File: config.mk
export PLATFORM = asap7
export DESIGN_NAME = arm_mem_ctrl
export DESIGN_NICKNAME = d
export VERILOG_FILES = /design/src/rtl/arm7tdmi_pkg.sv /design/src/rtl/arm_mem_perf.sv /design/src/rtl/arm_mem_ctrl.sv
export SDC_FILE = /design/constraint.sdc
export NUM_CORES = 1
export LEC_CHECK = 0
export ABC_AREA = 1
export ABC_CLOCK_PERIOD_IN_PS = 470
export BUFFER_PORTS_ARGS = -buffer_cell BUFx2_ASAP7_75t_R
export CAP_MARGIN = 10
export CORE_UTILIZATION = 35
export CORNER = WC
export DETAILED_ROUTE_END_ITERATION = 10
export GPL_TIMING_DRIVEN = 0
export PLACE_DENSITY = 0.57
export SETUP_SLACK_MARGIN = 15.0
export SLEW_MARGIN = 30
export SYNTH_ARGS = -nofsm -noshare
export SYNTH_HDL_FRONTEND = slang
export SYNTH_HIERARCHICAL = 1
export SYNTH_MINIMUM_KEEP_SIZE = 0
export SYNTH_SLANG_ARGS = --single-unit
File: constraint.sdc
# times in ps, capacitances in fF
create_clock -name clk -period 470 [get_ports clk]
set_clock_uncertainty 15 [all_clocks]
set_input_delay 23.5 -clock clk [delete_from_list [all_inputs] [get_ports clk]]
set_output_delay 23.5 -clock clk [all_outputs]
set_load 1 [all_outputs]
File: src/rtl/arm7tdmi_pkg.sv
// Shared types for the ARM7TDMI memory subsystem: controller state encoding,
// wait-state ceiling and saturating-counter helper.
package arm7tdmi_pkg;

  typedef enum logic [2:0] {
    MEM_IDLE,
    MEM_WAIT,
    MEM_ACCESS,
    MEM_DONE,
    MEM_ERR
  } mem_ctrl_state_t;

  localparam int MEM_MAX_WAIT = 15;
  localparam int MEM_WCNT_W   = $clog2(MEM_MAX_WAIT + 1);
  localparam int MEM_PERF_CNT = 3;

  function automatic logic [31:0] sat_inc(input logic [31:0] v);
    return (v == 32'hFFFF_FFFF) ? v : v + 32'd1;
  endfunction

endpackage

File: src/rtl/arm_mem_perf.sv
// Bank of saturating 32-bit event counters; one counter per inc bit.
module arm_mem_perf
  import arm7tdmi_pkg::*;
#(
  parameter int NUM_CNT = MEM_PERF_CNT
) (
  input  logic                         clk,
  input  logic                         rst_n,
  input  logic [NUM_CNT-1:0]           inc,
  output logic [NUM_CNT-1:0][31:0]     cnt
);

  for (genvar g = 0; g < NUM_CNT; g++) begin : g_cnt
    // count events, sticking at all-ones
    always_ff @(posedge clk or negedge rst_n) begin
      if (!rst_n)      cnt[g] <= '0;
      else if (inc[g]) cnt[g] <= sat_inc(cnt[g]);
    end
  end

endmodule

File: src/rtl/arm_mem_ctrl.sv
// Wait-state memory controller between the ARM7TDMI memory port and a
// single-port synchronous SRAM with 1-cycle read latency.
// Optional: ARM_MEM_PERF_EN adds perf_reads/perf_writes/perf_waits counters.
module arm_mem_ctrl
  import arm7tdmi_pkg::*;
#(
  parameter int MEM_BYTES   = 4096,
  parameter int WAIT_STATES = 2,
  parameter int AW          = $clog2(MEM_BYTES) - 2
) (
  input  logic          clk,
  input  logic          rst_n,
  input  logic [31:0]   mem_addr,
  input  logic [31:0]   mem_wdata,
  input  logic          mem_we,
  input  logic          mem_re,
  input  logic [3:0]    mem_be,
  output logic [31:0]   mem_rdata,
  output logic          mem_ready,
  output logic          mem_abort,
  output logic [AW-1:0] sram_addr,
  output logic [31:0]   sram_wdata,
  output logic [3:0]    sram_be,
  output logic          sram_ce,
  output logic          sram_we,
  input  logic [31:0]   sram_rdata
`ifdef ARM_MEM_PERF_EN
  ,
  output logic [31:0]   perf_reads,
  output logic [31:0]   perf_writes,
  output logic [31:0]   perf_waits
`endif
);

  localparam logic [MEM_WCNT_W-1:0] WS_LOAD =
    (WAIT_STATES == 0) ? '0 : MEM_WCNT_W'(WAIT_STATES - 1);

  mem_ctrl_state_t       state;
  logic [MEM_WCNT_W-1:0] wcnt;
  logic [AW-1:0]         lat_addr;
  logic [31:0]           lat_wdata;
  logic [3:0]            lat_be;
  logic                  lat_wr;
  logic [31:0]           rdata_q;

  logic                  req, in_range;
  logic [AW-1:0]         acc_addr;
  logic [31:0]           acc_wdata;
  logic [3:0]            acc_be;
  logic                  acc_wr;

  assign req      = mem_re | mem_we;
  assign in_range = (mem_addr < 32'(MEM_BYTES));

  // SRAM strobe source: latched request when leaving WAIT, live core inputs
  // when a zero-wait accept jumps straight to ACCESS
  always_comb begin
    acc_wr    = mem_we;
    acc_addr  = mem_addr[AW+1:2];
    acc_wdata = mem_wdata;
    acc_be    = mem_be;
    if (state == MEM_WAIT) begin
      acc_wr    = lat_wr;
      acc_addr  = lat_addr;
      acc_wdata = lat_wdata;
      acc_be    = lat_be;
    end
  end

  // controller FSM with registered SRAM strobes (pulsed only in ACCESS)
  always_ff @(posedge clk or negedge rst_n) begin
    if (!rst_n) begin
      state      <= MEM_IDLE;
      wcnt       <= '0;
      lat_addr   <= '0;
      lat_wdata  <= '0;
      lat_be     <= '0;
      lat_wr     <= 1'b0;
      rdata_q    <= '0;
      sram_ce    <= 1'b0;
      sram_we    <= 1'b0;
      sram_be    <= '0;
      sram_addr  <= '0;
      sram_wdata <= '0;
    end else begin
      sram_ce    <= 1'b0;
      sram_we    <= 1'b0;
      sram_be    <= '0;
      sram_addr  <= '0;
      sram_wdata <= '0;
      case (state)
        MEM_IDLE, MEM_DONE, MEM_ERR: begin
          if (state == MEM_DONE && !lat_wr) rdata_q <= sram_rdata;
          if (!req) begin
            state <= MEM_IDLE;
          end else if (!in_range) begin
            state <= MEM_ERR;
          end else begin
            lat_addr  <= mem_addr[AW+1:2];
            lat_wdata <= mem_wdata;
            lat_be    <= mem_be;
            lat_wr    <= mem_we;
            wcnt      <= WS_LOAD;
            state     <= (WAIT_STATES == 0) ? MEM_ACCESS : MEM_WAIT;
            if (WAIT_STATES == 0) begin
              sram_ce    <= 1'b1;
              sram_we    <= acc_wr;
              sram_be    <= acc_wr ? acc_be : 4'b0000;
              sram_addr  <= acc_addr;
              sram_wdata <= acc_wr ? acc_wdata : 32'h0;
            end
          end
        end
        MEM_WAIT: begin
          if (wcnt == '0) begin
            state      <= MEM_ACCESS;
            sram_ce    <= 1'b1;
            sram_we    <= acc_wr;
            sram_be    <= acc_wr ? acc_be : 4'b0000;
            sram_addr  <= acc_addr;
            sram_wdata <= acc_wr ? acc_wdata : 32'h0;
          end else begin
            wcnt <= wcnt - 1'b1;
          end
        end
        MEM_ACCESS: state <= MEM_DONE;
        default:    state <= MEM_IDLE;
      endcase
    end
  end

  assign mem_ready = (state == MEM_DONE) || (state == MEM_ERR) ||
                     (state == MEM_IDLE && !req);
  assign mem_abort = (state == MEM_ERR);

  // read data: SRAM bypass in a read DONE, zero on abort, else held value
  always_comb begin
    mem_rdata = rdata_q;
    if (state == MEM_DONE && !lat_wr) mem_rdata = sram_rdata;
    else if (state == MEM_ERR)        mem_rdata = 32'h0;
  end

`ifdef ARM_MEM_PERF_EN
  logic [MEM_PERF_CNT-1:0]       perf_inc;
  logic [MEM_PERF_CNT-1:0][31:0] perf_cnt;

  assign perf_inc = {state == MEM_WAIT,
                     state == MEM_DONE && lat_wr,
                     state == MEM_DONE && !lat_wr};

  arm_mem_perf #(.NUM_CNT(MEM_PERF_CNT)) u_perf (
    .clk   (clk),
    .rst_n (rst_n),
    .inc   (perf_inc),
    .cnt   (perf_cnt)
  );

  assign perf_reads  = perf_cnt[0];
  assign perf_writes = perf_cnt[1];
  assign perf_waits  = perf_cnt[2];
`endif

endmodule

==> flow_summary.toml <==
[yosys]
synth_area_sq_um = 87.3
synthArstFlopShare_pct = 100
synth_area_leaders = "DFFASRHQNx1 58%, OAI21x1 6.7%, NAND2x1 5.9%, INVx1 5.1%, NOR2x1 4.8%"
synth.top_cell.area_share_pct = 58.2
synth_warnings = 32
ys_seq_area_share_pct = 58.2
yosysTopAreaCell = "DFFASRHQNx1"
synth.most_common_cell = "DFFASRHQNx1"
ys.flop_type = "DFFASRHQNx1"
synth-seq-cells = 134
synthCells = 564
postSynthAreaPerCell_sq_um = 0.155
synth_common_cells = "134 x DFFASRHQNx1, 102 x INVx1, 59 x NAND2x1, 50 x OAI21x1, 48 x NOR2x1"
ys_types = 27

[detailed_routing]
drc_errors = 0
wl_m3_microns = 1110
m4WireLength_microns = 158
drt_wl_total_microns = 2160
vias = 7358
drtIter0Drc = 125
dr.pass1.iters = 4
postRouteAntennaNets = 0
wl_m2_microns = 792
avgViaCountPerCell = 5.31
wire_per_inst_microns = 1.56

[critical_path]
r2r_slack_ps = -6
critPathBufInv = 3
crit_required_ps = 432
cp_cell_sequence = "INVx2 -> NAND3x2 -> NOR2x2 -> BUFx6f -> NOR2x1 -> AO21x2 -> OA21x2 -> BUFx3"
critical_path.top_delay_family = "buffers and inverters"
ff2ff_path_depth = 11
startpoint = "state[0]$_DFFE_PN0P_"
r2r_end = "lat_wdata[21]$_DFFE_PN0P_"
cp_max_fo = 10
max_stage_delay_ps = 100
endpoint_kind = "output pin"
cp.arrival_ps = 482
critPathSlowestCell = "DFFASRHQNx1"
cp-start-kind = "flop"
critical_path_cell_count = 8
worstSetupPathType = "reg -> out"
reg2reg_from = "state[1]$_DFFE_PN0P_"

[pwr]
pwr-share-clk_pct = 51.7
p_switching_mw = 0.141
seqPwrFrac_pct = 35.2
finalPower_mw = 0.500
leakage_nw = 1900
p_int_mw = 0.357
switching_share_pct = 28.2
peakVddDrop_mv = 1.55
power.density_nw_per_um2 = 3440
pwr-share-comb_pct = 13.1

[die]
die_area_sq_um = 317
ios = 186
core_region_area_sq_um = 247
die_x_microns = 17.8
rows = 58
die_h_microns = 17.8
start_util_pct = 35.4

[sta]
worst_slew_pin_slew_ps = 108
min_period_ps = 520
slew_viol_final = 0
report.final.setup_viol = 61
finalCritPeriodShare_pct = 111
rsz0062_at_grt = "true"
fin_ws_ps = -50.1
slew_headroom_pct = 66.2
fmaxAchievable_mhz = 1920
hold_viol_final = 0

[final_layout]
syn_to_final_growth_pct = 66.4
stdcell_area_sq_um = 145
drive_above_1_share_pct = 54.7
diodes = 0
nFillCells = 1273
nNetsFinal = 1361

[placed_design]
portBuffers = 183
placed_cell_area_sq_um = 111
place_congestion = 0.525
place_hpwl_microns = 1370

[clock_network]
clk_pin_slew_ps = 23
root_buffer = "BUFx4"
clock_tree.buffer_depth = 2
cts_tree = "done"
clock-sinks = 134
htreeDepth = 4
clk_latency_ps = 123
cts_buffers = 17

[global_route]
gr-total-overflow = 0
grt_max_degree = 51
grt_pass1_wl_microns = 3230
grtUsageTotal_pct = 7.79
grt_pass1_vias = 6714

[hold_path]
min_to = "wcnt[2]$_DFFE_PN0P_"
hold_depth = 8
min-delay-start = "mem_addr[14]"
hp-class = "in -> reg"

[flow_run]
maxCapViolCount = 0

[outcome]
violations = "negative setup slack"
status = "finished with violations"
==> power groups by stage <==
| stage | Combinational, mW | Clock [mW] | Sequential [mW] |
|---|---|---|---|
| 2_1_floorplan | 0.0113 | 0 | 0.180 |
| 3_3_place_gp | 0.0300 | 0 | 0.181 |
| 3_5_place_dp | 0.0319 | 0 | 0.180 |
| 4_1_cts | 0.0518 | 0.262 | 0.176 |
| 5_1_grt | 0.0688 | 0.271 | 0.176 |
| 6_report | 0.0652 | 0.258 | 0.176 |
==> layout by cell type (no fill, tap or decap), types with 3 or more instances in the layout <==
master	synthesis	layout
CKINVDCx5p33	0	3
AOI21x1	3	3
NAND3x1	3	3
TIEHIx1	1	134
AO21x2	28	28
BUFx10	0	18
INVx5	0	4
INVx4	0	3
OAI21x1	50	50
AO21x1	5	5
OA21x2	34	34
AND3x1	39	39
DFFASRHQNx1	134	134
BUFx6f	2	18
INVx2	5	5
AND2x2	13	12
NOR2x2	1	5
INVx1	102	101
NAND2x1	59	58
BUFx3	11	34
BUFx2	17	511
BUFx12f	1	5
NOR2x1	48	45
==> flip-flops by register name, summed over array words and instances (netlist names), 3 cells and up <==
signal	count
state	3
lat_wdata	32
sram_wdata	32
wcnt	4
sram_addr	10
lat_be	4
lat_addr	10
sram_be	4
rdata_q	32
==> layout make-up <==
class / count / area, sq um / area share, %
inverter: 107 / 4.80 / 3.30
multi-input combinational: 292 / 29.6 / 20.4
sequential: 134 / 50.8 / 35.0
buffer: 32 / 3.99 / 2.75
clock buffer: 21 / 3.92 / 2.70
timing repair buffer: 539 / 41.2 / 28.4
tap: 116 / 3.38 / 2.33
clock inverter: 11 / 1.69 / 1.16
tie: 134 / 5.86 / 4.03
==> cells by family (layout without fill, tap and decap cells) <==
kind of cell | count (synthesis) | in the layout | share of synthesized area [%]
flip-flops | 134 | 134 | 58.2
AO/OA/AOI/OAI | 121 | 121 | 15.0
other | 1 | 134 | 0.0501
AND/OR/NAND/NOR | 168 | 170 | 17.8
XOR/XNOR | 1 | 1 | 0.184
buffers and inverters | 139 | 710 | 8.73
==> worst min-delay path, stage by stage <==
cell and delay [ps]:
BUFx2 23, NOR2x1 13, NAND2x1 12, NOR2x1 20, NAND3x1 16, BUFx2 30, NAND3x1 17, NAND2x1 12
==> layer usage <==
metal  GRT usage (%)  part of all wire [%]
M7                 0                     0
M4              2.42                   7.3
M6                 0                     0
M2              17.0                    37
M5              2.99                   4.7
M3              15.9                    51
==> how the worst max path moves through the flow <==
stage / endpoint / slack [ps]
detailed placement: lat_wdata[28]$_DFFE_PN0P_ / 14
finish: mem_rdata[6] / -50
CTS: mem_rdata[8] / -49
global route: mem_rdata[6] / -71
global placement: rdata_q[18]$_DFFE_PN0P_ / 6
floorplan: lat_addr[0]$_DFFE_PN0P_ / 57
==> through the flow <==
stage | instances | utilization, % | hold WS (ps) | worst slack (ps) | setup TNS, ps
after global placement | 996 | 44.5 | 45.7 | 6.16 | 0
after global routing | 1386 | 58.8 | 2.35 | -71.2 | -2776
after CTS | 1257 | 54.3 | -35.6 | -49.4 | -1357
final | 1386 | 58.8 | 5.73 | -50.1 | -1371
after floorplan | 697 | - | -19.7 | 56.9 | 0
after detailed placement | 998 | 44.8 | 30.7 | 14.1 | 0
==> repair_timing <==
| action | in CTS | in global routing |
|---|---|---|
| pin swaps | 2 | 2 |
| hold buffers | 210 | 113 |
| endpoints found under the hold margin | 216 | 70 |
| endpoints found under the setup margin | 42 | 103 |
| cloned | 4 | 3 |
| setup buffers | 13 | 13 |
Note: power is estimated with default switching activity, not from simulation.
